**config.mk**
```make
export PLATFORM = asap7
export DESIGN_NAME = jinverter_bist_ctrl
export DESIGN_NICKNAME = d
export VERILOG_FILES = /design/src/rtl/jinverter_bist_ctrl.sv
export SDC_FILE = /design/constraint.sdc
export NUM_CORES = 1
export LEC_CHECK = 0
export BUFFER_PORTS_ARGS = -buffer_cell BUFx2_ASAP7_75t_R
export CORE_MARGIN = 2.5
export CORE_UTILIZATION = 53
export CORNER = BC
export CTS_CLUSTER_SIZE = 20
export DETAILED_ROUTE_END_ITERATION = 12
export PLACE_DENSITY = 0.77
export REMOVE_ABC_BUFFERS = 1
export SKIP_LAST_GASP = 1
export SLEW_MARGIN = 25
export SYNTH_ARGS = -nofsm -noshare
export SYNTH_HDL_FRONTEND = slang
export SYNTH_SLANG_ARGS = --single-unit
```
**constraint.sdc**
```tcl
# times in ps, capacitances in fF
create_clock -name clk -period 200 [get_ports clk]
set_clock_uncertainty 20 [all_clocks]
set_input_delay 40 -clock clk [delete_from_list [all_inputs] [get_ports clk]]
set_output_delay 40 -clock clk [all_outputs]
set_load 1 [all_outputs]
```
**src/rtl/jinverter_bist_ctrl.sv**
```systemverilog
// BIST sequencer for a bank of inverter cells: drives four patterns, waits a
// settle time, checks resp == ~stim and counts the patterns that mismatch.
module jinverter_bist_ctrl #(
    parameter int WIDTH  = 8,
    parameter int SETTLE = 4
) (
    input  logic             clk,
    input  logic             rst,
    input  logic             start,
    input  logic             abort,
    input  logic [WIDTH-1:0] resp,
    output logic [WIDTH-1:0] stim,
    output logic             busy,
    output logic             done,
    output logic             pass,
    output logic [2:0]       fail_cnt,
    output logic [1:0]       first_fail
);

    localparam int CW = (SETTLE > 1) ? $clog2(SETTLE) : 1;

    typedef enum logic [2:0] {
        S_IDLE,
        S_DRIVE,
        S_SETTLE,
        S_CHECK,
        S_FINISH
    } state_t;

    state_t         state;
    state_t         state_n;
    logic [CW-1:0]  cnt;
    logic [1:0]     p;
    logic           aborting;

    // Pattern 2 is ...1010 (bit 0 clear); pattern 3 is its complement.
    function automatic logic [WIDTH-1:0] pattern(input logic [1:0] idx);
        logic [WIDTH-1:0] alt;
        alt = '0;
        for (int i = 0; i < WIDTH; i++) begin
            alt[i] = (i % 2 == 1);
        end
        case (idx)
            2'd0:    pattern = '1;
            2'd1:    pattern = '0;
            2'd2:    pattern = alt;
            default: pattern = ~alt;
        endcase
    endfunction

    assign aborting = abort && (state != S_IDLE);

    // NOTE: sequential state uses non-blocking assignments so every flop
    // samples the pre-edge values; combinational blocks use blocking ones.
    always_ff @(posedge clk or posedge rst) begin
        if (rst) begin
            state <= S_IDLE;
        end else begin
            state <= state_n;
        end
    end

    // NOTE: every output of this block gets a default first, so no path
    // through the case statement can infer a latch.
    always_comb begin
        state_n = state;
        busy    = 1'b0;
        done    = 1'b0;
        case (state)
            S_IDLE: begin
                if (start) state_n = S_DRIVE;
            end
            S_DRIVE: begin
                busy    = 1'b1;
                state_n = S_SETTLE;
            end
            S_SETTLE: begin
                busy = 1'b1;
                if (cnt == '0) state_n = S_CHECK;
            end
            S_CHECK: begin
                busy    = 1'b1;
                state_n = (p == 2'd3) ? S_FINISH : S_DRIVE;
            end
            S_FINISH: begin
                done    = !abort;
                state_n = S_IDLE;
            end
            default: state_n = S_IDLE;
        endcase
        if (aborting) begin
            state_n = S_IDLE;
            busy    = 1'b0;
        end
    end

    always_ff @(posedge clk or posedge rst) begin
        if (rst) begin
            stim       <= '0;
            pass       <= 1'b0;
            fail_cnt   <= 3'd0;
            first_fail <= 2'd0;
            cnt        <= '0;
            p          <= 2'd0;
        end else if (aborting) begin
            // Partial fail_cnt/first_fail stay visible after an abort.
            stim <= '0;
            pass <= 1'b0;
        end else begin
            case (state)
                S_IDLE: begin
                    if (start) begin
                        p          <= 2'd0;
                        fail_cnt   <= 3'd0;
                        first_fail <= 2'd0;
                    end
                end
                S_DRIVE: begin
                    stim <= pattern(p);
                    cnt  <= CW'(SETTLE - 1);
                end
                S_SETTLE: begin
                    if (cnt != '0) cnt <= cnt - 1'b1;
                end
                S_CHECK: begin
                    // Four-state compare so X/Z on the bank output is a failure.
                    if (resp !== ~stim) begin
                        if (fail_cnt == 3'd0) first_fail <= p;
                        fail_cnt <= fail_cnt + 3'd1;
                    end
                    if (p != 2'd3) p <= p + 2'd1;
                end
                S_FINISH: begin
                    pass <= (fail_cnt == 3'd0);
                    stim <= '0;
                end
                default: ;
            endcase
        end
    end

endmodule

```
**asap7_excerpts/config.mk**
```make
# From asap7/config.mk (excerpt)
# The design's config.mk overrides what is set with ?=.
export DONT_USE_CELLS          = *x1p*_ASAP7* *xp*_ASAP7*
export DONT_USE_CELLS          += SDF* ICG*
export IO_PLACER_H             ?= M4
export IO_PLACER_V             ?= M5
export PLACE_DENSITY ?= 0.60
export MIN_ROUTING_LAYER       ?= M2
export MIN_CLK_ROUTING_LAYER   ?= M4
export MAX_ROUTING_LAYER       ?= M7
```
**asap7_excerpts/tech.lef**
```lef
# From asap7/lef/asap7_tech_1x_201209.lef (excerpt)
LAYER M1
  TYPE ROUTING ;
  DIRECTION VERTICAL ;
  PITCH 0.036 ;
  WIDTH 0.018 ;
END M1
LAYER M2
  TYPE ROUTING ;
  DIRECTION HORIZONTAL ;
  WIDTH 0.018 ;
  PITCH 0.045 0.036 ;
END M2
LAYER M3
  TYPE ROUTING ;
  DIRECTION VERTICAL ;
  PITCH 0.036 ;
  WIDTH 0.018 ;
END M3
LAYER M4
  TYPE ROUTING ;
  DIRECTION HORIZONTAL ;
  PITCH 0.048 ;
  WIDTH 0.024 ;
END M4
LAYER M5
  TYPE ROUTING ;
  DIRECTION VERTICAL ;
  PITCH 0.048 ;
  WIDTH 0.024 ;
END M5
LAYER M6
  TYPE ROUTING ;
  DIRECTION HORIZONTAL ;
  PITCH 0.064 ;
  WIDTH 0.032 ;
END M6
LAYER M7
  TYPE ROUTING ;
  DIRECTION VERTICAL ;
  PITCH 0.064 ;
  WIDTH 0.032 ;
  TYPE ROUTING ;
  DIRECTION VERTICAL ;
END M7
# From asap7/lef/asap7sc7p5t_28_R_1x_220121a.lef (excerpt)
SITE asap7sc7p5t
  CLASS CORE ;
  SIZE 0.054 BY 0.270 ;
END asap7sc7p5t
```
**asap7_excerpts/setRC.tcl**
```tcl
# From asap7/setRC.tcl (excerpt)
# Resistance in kohm and capacitance in fF, per um of wire. Final timing uses extracted values instead.
set_layer_rc -layer M2 -resistance 4.62311E-02 -capacitance 1.84542E-01
set_layer_rc -layer M3 -resistance 3.63251E-02 -capacitance 1.53955E-01
set_layer_rc -layer M4 -resistance 2.03083E-02 -capacitance 1.89434E-01
set_layer_rc -layer M5 -resistance 1.93005E-02 -capacitance 1.71593E-01
set_layer_rc -layer M6 -resistance 1.18619E-02 -capacitance 1.76146E-01
set_layer_rc -layer M7 -resistance 1.25311E-02 -capacitance 1.47030E-01
set_wire_rc -signal -resistance 3.23151E-02 -capacitance 1.73323E-01
set_wire_rc -clock -resistance 5.13971E-02 -capacitance 1.44549E-01
```
**asap7_excerpts/cells.lib**
```liberty
/* Parts of the Liberty data used for synthesis and timing (excerpt, values as in the source).
   Cells: for some kinds of gate, the type with the most instances after synthesis (run 1). It also
   covers part of the worst setup path after synthesis (run 1). Some of that path's arcs have their
   delay table, in full. Where several tables fit an arc's edges, the slowest sets its delay; tables
   that set no delay on this path are left out. Further tables are examples, with their first few
   index points only. All files have the units and conditions of the first. Everything else is left
   out. */
/* asap7/lib/NLDM/asap7sc7p5t_AO_RVT_FF_nldm_211120.lib.gz */
library (asap7sc7p5t_AO_RVT_FF_nldm_211120) {
  delay_model : table_lookup;
  capacitive_load_unit (1,ff);
  leakage_power_unit : "1pW";
  time_unit : "1ps";
  voltage_unit : "1V";
  input_threshold_pct_fall : 50;
  input_threshold_pct_rise : 50;
  nom_temperature : 0;
  nom_voltage : 0.77;
  output_threshold_pct_fall : 50;
  output_threshold_pct_rise : 50;
  slew_lower_threshold_pct_fall : 10;
  slew_lower_threshold_pct_rise : 10;
  slew_upper_threshold_pct_fall : 90;
  slew_upper_threshold_pct_rise : 90;
  operating_conditions (PVT_0P77V_0C) {
    process : 1;
    temperature : 0;
    voltage : 0.77;
  }
  lu_table_template (delay_template_7x7_x1) {
    variable_1 : input_net_transition;
    variable_2 : total_output_net_capacitance;
  }
  power_lut_template (power_template_7x7_x1) {
    variable_1 : input_transition_time;
    variable_2 : total_output_net_capacitance;
  }
  cell (AO21x1_ASAP7_75t_R) {
    area : 0.08748;
    leakage_power () {
      value : 82.0151;
    }
    pin (Y) {
      direction : output;
      function : "(A1 * A2) + (B)";
      max_capacitance : 46.08;
      timing () {
        related_pin : "B";
        timing_sense : positive_unate;
        timing_type : combinational;
        when : "(!A1 * A2)";
        cell_fall (delay_template_7x7_x1) {
          index_1 ("5, 10, 20, 40, 80, 160, 320");
          index_2 ("0.72, 1.44, 2.88, 5.76, 11.52, 23.04, 46.08");
          values ( \
            "14.9859, 17.1689, 20.9613, 27.8794, 41.2786, 67.9014, 121.083", \
            "16.1007, 18.2854, 22.0666, 28.9953, 42.4014, 69.0261, 122.209", \
            "18.1893, 20.3957, 24.1997, 31.1317, 44.5267, 71.1549, 124.335", \
            "21.4145, 23.7052, 27.5874, 34.5734, 48.0512, 74.688, 127.859", \
            "26.231, 28.6314, 32.6428, 39.769, 53.2913, 80.0352, 133.199", \
            "33.7709, 36.3984, 40.5847, 47.8101, 61.3779, 88.0961, 141.433", \
            "45.2899, 48.1824, 52.787, 60.49, 74.245, 101.124, 154.347" \
          );
        }
      }
      internal_power () {
        related_pin : "B";
        when : "(!A1 * !A2)";
        rise_power (power_template_7x7_x1) {
          index_1 ("5, 10, 20");
          index_2 ("0.72, 1.44");
          values ( \
            "0.124563, 0.130423", \
            "0.118582, 0.123404", \
            "0.11508, 0.119451" \
          );
        }
      }
    }
    pin (A1) {
      direction : input;
      capacitance : 0.620008;
      rise_capacitance : 0.620008;
      fall_capacitance : 0.611597;
    }
    pin (A2) {
      direction : input;
      capacitance : 0.634173;
      rise_capacitance : 0.634173;
      fall_capacitance : 0.634001;
    }
    pin (B) {
      direction : input;
      capacitance : 0.634463;
      rise_capacitance : 0.626818;
      fall_capacitance : 0.634463;
    }
  }
}
/* asap7/lib/NLDM/asap7sc7p5t_INVBUF_RVT_FF_nldm_220122.lib.gz */
library (asap7sc7p5t_INVBUF_RVT_FF_nldm_211120) {
  cell (INVx1_ASAP7_75t_R) {
    area : 0.04374;
    leakage_power () {
      value : 32.6162;
    }
    pin (Y) {
      direction : output;
      function : "!A";
      max_capacitance : 46.08;
    }
    pin (A) {
      direction : input;
      capacitance : 0.683716;
      rise_capacitance : 0.683678;
      fall_capacitance : 0.683716;
    }
  }
}
/* asap7/lib/NLDM/asap7sc7p5t_SIMPLE_RVT_FF_nldm_211120.lib.gz */
library (asap7sc7p5t_SIMPLE_RVT_FF_nldm_250407) {
  lu_table_template (delay_template_7x7) {
    variable_1 : input_net_transition;
    variable_2 : total_output_net_capacitance;
  }
  cell (AND5x1_ASAP7_75t_R) {
    area : 0.11664;
    pin (Y) {
      direction : output;
      function : "(A * B * C * D * E)";
      max_capacitance : 368.64;
      timing () {
        related_pin : "A";
        timing_sense : positive_unate;
        timing_type : combinational;
        cell_fall (delay_template_7x7) {
          index_1 ("5, 10, 20, 40, 80, 160, 320");
          index_2 ("5.76, 11.52, 23.04, 46.08, 92.16, 184.32, 368.64");
          values ( \
            "25.2818, 38.6413, 65.2552, 118.502, 224.931, 437.771, 863.259", \
            "27.0141, 40.3863, 67.0058, 120.247, 226.679, 439.525, 865.01", \
            "30.1078, 43.4786, 70.0941, 123.344, 229.672, 442.609, 868.104", \
            "34.7036, 48.095, 74.7125, 127.958, 234.391, 447.228, 872.723", \
            "40.7644, 54.2582, 80.8962, 134.08, 240.532, 453.397, 878.882", \
            "49.161, 62.6255, 89.2139, 142.561, 248.922, 461.733, 887.297", \
            "60.7866, 74.4316, 101.045, 154.285, 260.809, 473.476, 898.966" \
          );
        }
      }
    }
    pin (A) {
      direction : input;
      capacitance : 0.565781;
      rise_capacitance : 0.563914;
      fall_capacitance : 0.565781;
    }
    pin (B) {
      direction : input;
      capacitance : 0.521039;
      rise_capacitance : 0.521039;
      fall_capacitance : 0.510908;
    }
    pin (C) {
      direction : input;
      capacitance : 0.519626;
      rise_capacitance : 0.519626;
      fall_capacitance : 0.508592;
    }
    pin (D) {
      direction : input;
      capacitance : 0.519304;
      rise_capacitance : 0.519304;
      fall_capacitance : 0.507665;
    }
    pin (E) {
      direction : input;
      capacitance : 0.560405;
      rise_capacitance : 0.560405;
      fall_capacitance : 0.547897;
    }
  }
  cell (NOR2x1_ASAP7_75t_R) {
    area : 0.08748;
    cell_leakage_power : 45.8729;
    leakage_power () {
      value : 45.8729;
    }
    pin (Y) {
      direction : output;
      function : "(!A * !B)";
      max_capacitance : 46.08;
    }
    pin (A) {
      direction : input;
      capacitance : 1.08944;
      rise_capacitance : 1.05275;
      fall_capacitance : 1.08944;
    }
    pin (B) {
      direction : input;
      capacitance : 1.10419;
      rise_capacitance : 1.10419;
      fall_capacitance : 1.10223;
    }
  }
}
/* asap7/lib/NLDM/asap7sc7p5t_SEQ_RVT_FF_nldm_220123.lib */
library (asap7sc7p5t_SEQ_RVT_FF_nldm_220123) {
  lu_table_template (delay_template_7x7) {
    variable_1 : input_net_transition;
    variable_2 : total_output_net_capacitance;
  }
  power_lut_template (passive_power_template_7x1) {
    variable_1 : input_transition_time;
  }
  cell (DFFASRHQNx1_ASAP7_75t_R) {
    area : 0.37908;
    leakage_power () {
      value : 190.671;
    }
    pin (QN) {
      direction : output;
      function : "IQN";
      max_capacitance : 46.08;
      timing () {
        related_pin : "CLK";
        timing_sense : non_unate;
        timing_type : rising_edge;
        cell_fall (delay_template_7x7) {
          index_1 ("5, 10, 20, 40, 80, 160, 320");
          index_2 ("0.72, 1.44, 2.88, 5.76, 11.52, 23.04, 46.08");
          values ( \
            "36.5224, 40.4407, 46.7566, 56.3899, 71.9257, 99.6584, 153.253", \
            "38.0546, 41.9779, 48.2945, 57.9249, 73.4601, 101.169, 154.744", \
            "40.8568, 44.7739, 51.0991, 60.73, 76.2625, 103.966, 157.508", \
            "45.0069, 48.9207, 55.2367, 64.8754, 80.4174, 108.155, 161.747", \
            "50.5199, 54.4289, 60.7485, 70.3828, 85.9414, 113.695, 167.257", \
            "57.7569, 61.6462, 67.9493, 77.5765, 93.1119, 120.851, 174.49", \
            "66.8251, 70.6945, 76.9778, 86.5942, 102.135, 129.85, 183.41" \
          );
        }
      }
    }
    pin (CLK) {
      direction : input;
      capacitance : 0.503152;
      rise_capacitance : 0.503152;
      fall_capacitance : 0.502958;
      internal_power () {
        when : "(!D * !RESETN * !SETN * !QN)";
        rise_power (passive_power_template_7x1) {
          index_1 ("5, 10");
          values ( \
            "0.3345, 0.32966" \
          );
        }
      }
    }
    pin (D) {
      direction : input;
      capacitance : 0.623429;
      rise_capacitance : 0.623429;
      fall_capacitance : 0.620511;
    }
    pin (RESETN) {
      direction : input;
      capacitance : 0.802909;
      rise_capacitance : 0.802909;
      fall_capacitance : 0.800303;
    }
    pin (SETN) {
      direction : input;
      capacitance : 1.16446;
      rise_capacitance : 1.16211;
      fall_capacitance : 1.16446;
    }
    ff (IQN,IQNN) {
      clear : "!SETN";
      clocked_on : "CLK";
      next_state : "!D";
      preset : "!RESETN";
    }
  }
}
```
======== Cells and area after synthesis (run 1), for the excerpt's cell types ========
instances and area
  cell              number  area (sq um)
  DFFASRHQNx1       15      5.686
  AO21x1            15      1.312
  INVx1             15      0.656
  NOR2x1            8       0.700
  AND5x1            2       0.233
  other types (26)  60      6.284
  all cells         115     14.872

======== Cell delays on the worst setup path before layout (run 1) ========
No wires, ideal clock.
start of the path
  path kind ............................... register to register
  launch clock arrival .................... 0.0 ps
arc by arc
  cell         pins       edges         slew at the input (ps)  fanout  output load (fF)  cell delay (ps)
  DFFASRHQNx1  CLK -> QN  rise -> fall  0.0                     3       2.68              44.3
  AND5x1       A -> Y     fall -> fall  25.8                    1       0.63              19.5
  AO21x1       B -> Y     fall -> fall  6.6                     3       2.27              19.7
  NAND2x1      A -> Y     fall -> rise  14.4                    6       4.53              21.2
  AND4x1       D -> Y     rise -> rise  32.6                    2       1.03              25.4
  AO32x2       A3 -> Y    rise -> rise  12.6                    1       0.62              20.5
at the end point
  data arrival time ....................... 150.7 ps
  required time ........................... 165.2 ps
  path slack .............................. 14.5 ps

==> results.cfg, run 1 <==
[outcome]
status = finished clean

[power]
switchingPower_uw = 209
power_frac_clock_pct = 12.2
powerDensity_nw_per_um2 = 26600
ir_worst_vdd_uv = 10200
power.total_uw = 516
leakage_uw = 0.0108
swShare_pct = 40.5
p_int_uw = 307
combPwrFrac_pct = 58.6
pwr-share-seq_pct = 29.2

[die]
fp.coreArea_sq_um = 25.5
rows = 18
die_h_um = 10.3
die_x_um = 10.3
start_util_pct = 58.4
die_area_sq_um = 106
ioPinCount = 28

[clock_tree]
clkTransAtPathRegs_ps = 20
numCtsBuffers = 3
cts_sinks = 15
cts_buffer_depth = 2
clockRootBuffer = BUFx2
cts_tree = done
htree_levels = 1
clkLatencyLatePin_ps = 32

[synth]
ys_seq_area_share_pct = 38.2
synth_area_leaders = DFFASRHQNx1, AO21x1, NOR2x1, INVx1, AND3x1
synthSimpleGateAreaFrac_pct = 26.5
synthesis.area_sq_um = 14.9
syn_avg_cell_area_sq_um = 0.129
yosys_register_bits = 15
synth_top_area_share_pct = 38.2
synth-compound-area-share_pct = 22.4
synth_comb_area_leader = simple AND/OR/NAND/NOR gates
yosys-top-cells-count = AO21x1, DFFASRHQNx1, INVx1, NOR2x1
ys_types = 31
async_flop_share_pct = 100
synth_largest_area_cell = DFFASRHQNx1
netlist_instances = 115
ys.flop_type = DFFASRHQNx1
synth_xor_area_share_pct = 0
yosysWarnings = 1
yosys.area_share.adder_pct = 0

[place]
gp_congestion = 0.486
pre_cts_slack_ps = 1.24
io_buffers = 27
dpl.hpwl_um = 276

[routing]
firstDrtPassIters = 4
drt_iter0_markers = 41
via_count = 1236
drc_errors = 0
via_per_inst = 6.09
wl_um = 346
ant_nets = 0
wl_per_cell_um = 1.70

[setup_path]
worst_path_most_repeated_cell = BUFx3
cp.arrival_ps = 139
critPathMaxFanout = 4
cp-start-kind = register
end_kind = output pin
max_stage_delay_ps = 53
criticalPathCategory = register to output pin
cp_data_required_time_ps = 140
crit_chain = BUFx3 > AND3x1 > BUFx3
crit_slowest_cell = DFFASRHQNx1

[timing]
fin_ws_ps = 1.34
tightest_slew_ps = 94.9
final_max_slew_viol_count = 0
setup_tns_ps = 0
fin_crit_sh_pct = 99.3
hold_violations = 0
rsz0062_at_grt = yes
finalCriticalPeriod_ps = 199
fmax_mhz = 5030
setup_viol = 0
max_slew_margin_pct = 70.3

[cells_and_area]
diodes = 0
n_fill_cell = 124
syn2layout_area_growth_pct = 30.6
drive_gt1_share_pct = 40.7
finalNetCount = 180
utilization_pct = 76.3

[grt]
grtUsageTotal_pct = 4.04
grt_pass1_wl_um = 563
grt_max_degree = 16
grt_pass1_vias = 1159
grt-ovfl-total = 0

[job]
maxCapViolations = 0

[hold_path]
worst_hold_path_type = input port to asynchronous set/reset pin
## power groups by stage
stage,Combinational [uW],Clock [uW],Sequential (uW)
6_report,302,63.0,151
5_1_grt,318,67.5,153
4_1_cts,294,63.4,150
3_5_place_dp,271,0,160
3_3_place_gp,267,0,159
2_1_floorplan,177,0,165
## path summary, 6_finish.rpt
path	start	end	slack, ps	cells past startpoint
max in group asynchronous	rst	fail_cnt[1]	136	2
min	rst	stim[5]	6	2
min in group clk	pass	pass	19	1
min reg2reg	pass	pass	19	1
max	state[2]	busy	1	3
max reg2reg	state[1]	first_fail[0]	3	6
## per-stage QoR
stage / hold slack [ps] / area [sq um] / cells
floorplan: 17.4 / 14.4 / 118
CTS: 6.55 / 19.0 / 200
finish: 5.72 / 19.4 / 203
detailed placement: 18.7 / 18.1 / 189
global placement: 18.8 / 18.1 / 189
global route: 7.11 / 19.4 / 203
## routing by layer
layer  up-vias  routed length [um]  global-route usage (%)
M7           -                   0                       0
M6           0                   0                       0
M5           0                   7                    1.27
M4          12                  45                    2.26
M3          79                 164                    7.47
M2         663                 129                    8.73
M1         482                   -                       -
## sequential cells by signal, indices dropped and copies added (netlist names)
signal      count
fail_cnt        3
cnt             2
first_fail      2
p               2
pass            1
stim            2
state           3
## cell families (layout without fill, tap and decap cells)
kind of cell / Yosys count / after routing
compound gates: 31 / 31
other cells: 1 / 15
flops: 15 / 15
buf+inv: 28 / 66
simple gates: 40 / 40
## what timing repair did
item | 4_1_cts | 5_1_grt
setup endpoints to repair | 2 | 4
setup buffers | 7 | 4
pin swaps | 2 | 4
resized for setup | 0 | 4
hold buffers | 0 | 0
## worst max-delay path, delay by kind of cell, from the launching register on
family | cells | cell delay, ps
simple gates | 1 | 21
buf+inv | 2 | 33
flops | 1 | 53
## placed cells by master, fill, tap and decap left out, drive strengths merged
cell        n
AOI21       1
AND4        4
DFFASRHQN  15
AND5        2
NAND2       3
AND3        7
NOR3        2
TIEHI      15
AND2        6
AOI211      1
BUF        49
AO32        5
OAI21       2
INV        17
AO22        1
AO21       15
OR4         2
OA21        3
AOI22       1
OR3         5
OAI22       2
NOR2        9
## area by class of cell
cell class | count | area [sq um] | share of cell area, %
tap | 36 | 1.05 | 5.41
multi-input combinational | 71 | 7.32 | 37.7
clock buffer | 4 | 0.292 | 1.50
inverter | 17 | 0.816 | 4.20
timing repair buffer | 45 | 3.60 | 18.5
tie | 15 | 0.656 | 3.38
sequential | 15 | 5.69 | 29.3
No activity file was read; power rests on OpenSTA's default activity.
==> inputs of run 2 (changes only) <==
CORE_ASPECT_RATIO = 1.75   (was default)
==> run 2 against run 1 <==
Against the previous run:
- the flow now finishes with violations (setup timing)
- utilization is 1.1 points lower
- routed wire length is 3.5% higher
- power is 0.83% higher
- critical path type unchanged
- critical path depth is 2 higher
- non-clock buffer count is 1 lower
- via count is 1.4% lower
- global-route usage is 0.096 points higher
- sequential share of layout area is 0.85 points lower
==> results.cfg, run 2 (synthesized netlist as in run 1, its figures left out) <==
[outcome]
status = complete, but fails checks
failed_checks = setup timing

[cells_and_area]
fin_cells = 216
layout_common_cells = BUFx2, BUFx3, AO21x1, DFFASRHQNx1, TIEHIx1
n_fill_cell = 159
top_regs = fail_cnt (3), state (3)
finalNetCount = 179
final_common_cell = BUFx2
seq_area_sq_um = 5.69
drive_gt1_share_pct = 42.8
diodes = 0
syn2layout_area_growth_pct = 34.5
multi_input_area_sq_um = 7.55

[power]
swShare_pct = 41.3
p_int_uw = 306
ir_worst_vdd_uv = 7130
switchingPower_uw = 215
combPwrFrac_pct = 58.8
leakage_uw = 0.0109
power.total_uw = 520
powerDensity_nw_per_um2 = 26000
pwr-share-seq_pct = 29.2
power_frac_clock_pct = 12.0

[job]
maxCapViolations = 0

[setup_path]
cp-start-kind = register
criticalPathCategory = register to output pin
ff2ff_path_depth = 6
regToRegSetupSlack_ps = 2
crit_family = flip-flops
cp_data_required_time_ps = 140
max_stage_delay_ps = 44
critPathMaxFanout = 3
cp.arrival_ps = 142
crit_chain = BUFx6f > NAND2x2 > OR3x1 > INVx1 > BUFx3
r2r-end = first_fail[0]
path_buf_inv = 3
worstReg2RegStart = state[1]
end_kind = output pin
crit_slowest_cell = DFFASRHQNx1

[die]
rows = 25
ioPinCount = 28
die_area_sq_um = 108
fp.coreArea_sq_um = 26.6
die_h_um = 12.0
start_util_pct = 55.9
die_x_um = 9.00

[grt]
grt-ovfl-total = 0
grt-busiest-layer = M3
grt_pass1_wl_um = 580
grt_max_degree = 16
globalRoutem4Util_pct = 1.85
grtUsageTotal_pct = 4.13
m3_usage_pct = 9.22
use_m2_pct = 6.85
grt_pass1_vias = 1251

[routing]
drc_errors = 0
dr_wl_m4_um = 33
m3_length_um = 196
wl_m2_um = 103
via_per_inst = 5.64
wl_um = 358
via_count = 1219
firstDrtPassIters = 2
wl_per_cell_um = 1.66
drt_iter0_markers = 27
ant_nets = 0

[timing]
fin_ws_ps = -1.71
rsz0062_at_grt = yes
fmax_mhz = 4960
fin_crit_sh_pct = 101
hold_violations = 0
final_max_slew_viol_count = 0
fin_hold_ws_ps = 5.94
max_slew_margin_pct = 70.7
tightest_slew_ps = 93.8
setup_viol = 1
finalCriticalPeriod_ps = 202

[place]
gp_congestion = 0.517
place_inst = 203
pre_cts_slack_ps = 4.35
io_buffers = 27
dpl.hpwl_um = 291

[clock_tree]
numCtsBuffers = 3
clkTransAtPathRegs_ps = 19
htree_levels = 1
cts_tree = done
cts_buffer_depth = 2
clkLatencyLatePin_ps = 31
clockRootBuffer = BUFx2
cts_sinks = 15

[hold_path]
worst_hold_path_type = input port to asynchronous set/reset pin
## run 2: power groups by stage
stage | combinational, uW | clock, uW | sequential [uW]
global placement | 266 | 0 | 157
floorplan | 177 | 0 | 165
detailed placement | 270 | 0 | 159
CTS | 296 | 62.2 | 152
global route | 321 | 67.1 | 154
finish | 306 | 62.5 | 152
## run 2: layout make-up
type,count,share of cell area [%]
multi-input cells,71,37.8
flip-flops and latches,15,28.4
repair buffers,44,17.6
well taps,50,7.29
inverters,17,4.15
tie cells,15,3.28
clock buffers,4,1.46
## run 2: repair_timing
action,CTS,global route
endpoints found under the setup margin,2,7
setup buffers,7,2
resized for setup,4,3
hold buffers,0,0
pin swaps,1,1
## run 2: through the flow
stage / util, % / cell area [sq um] / TNS, ps
2_1_floorplan: - / 14.4 / -12.4
3_3_place_gp: 69.9 / 18.6 / 0
3_5_place_dp: 69.9 / 18.6 / 0
4_1_cts: 74.0 / 19.7 / -0.982
5_1_grt: 75.2 / 20.0 / -18.4
6_report: 75.2 / 20.0 / -1.71
## run 2: worst max-delay path by stage
stage | from | slack, ps | end | depth (start not counted)
global route | state[1] | -8 | done | 5
global placement | resp[4] | 5 | first_fail[0] | 6
CTS | state[1] | -1 | done | 5
detailed placement | resp[4] | 4 | fail_cnt[0] | 7
finish | state[1] | -2 | done | 5
floorplan | state[0] | -6 | first_fail[0] | 5
## run 2: metal layers
metal | share of wire (%) | up-vias
M2 | 29 | 661
M5 | 7.0 | 0
M7 | 0 | -
M3 | 55 | 58
M1 | - | 480
M6 | 0 | 0
M4 | 9.2 | 20
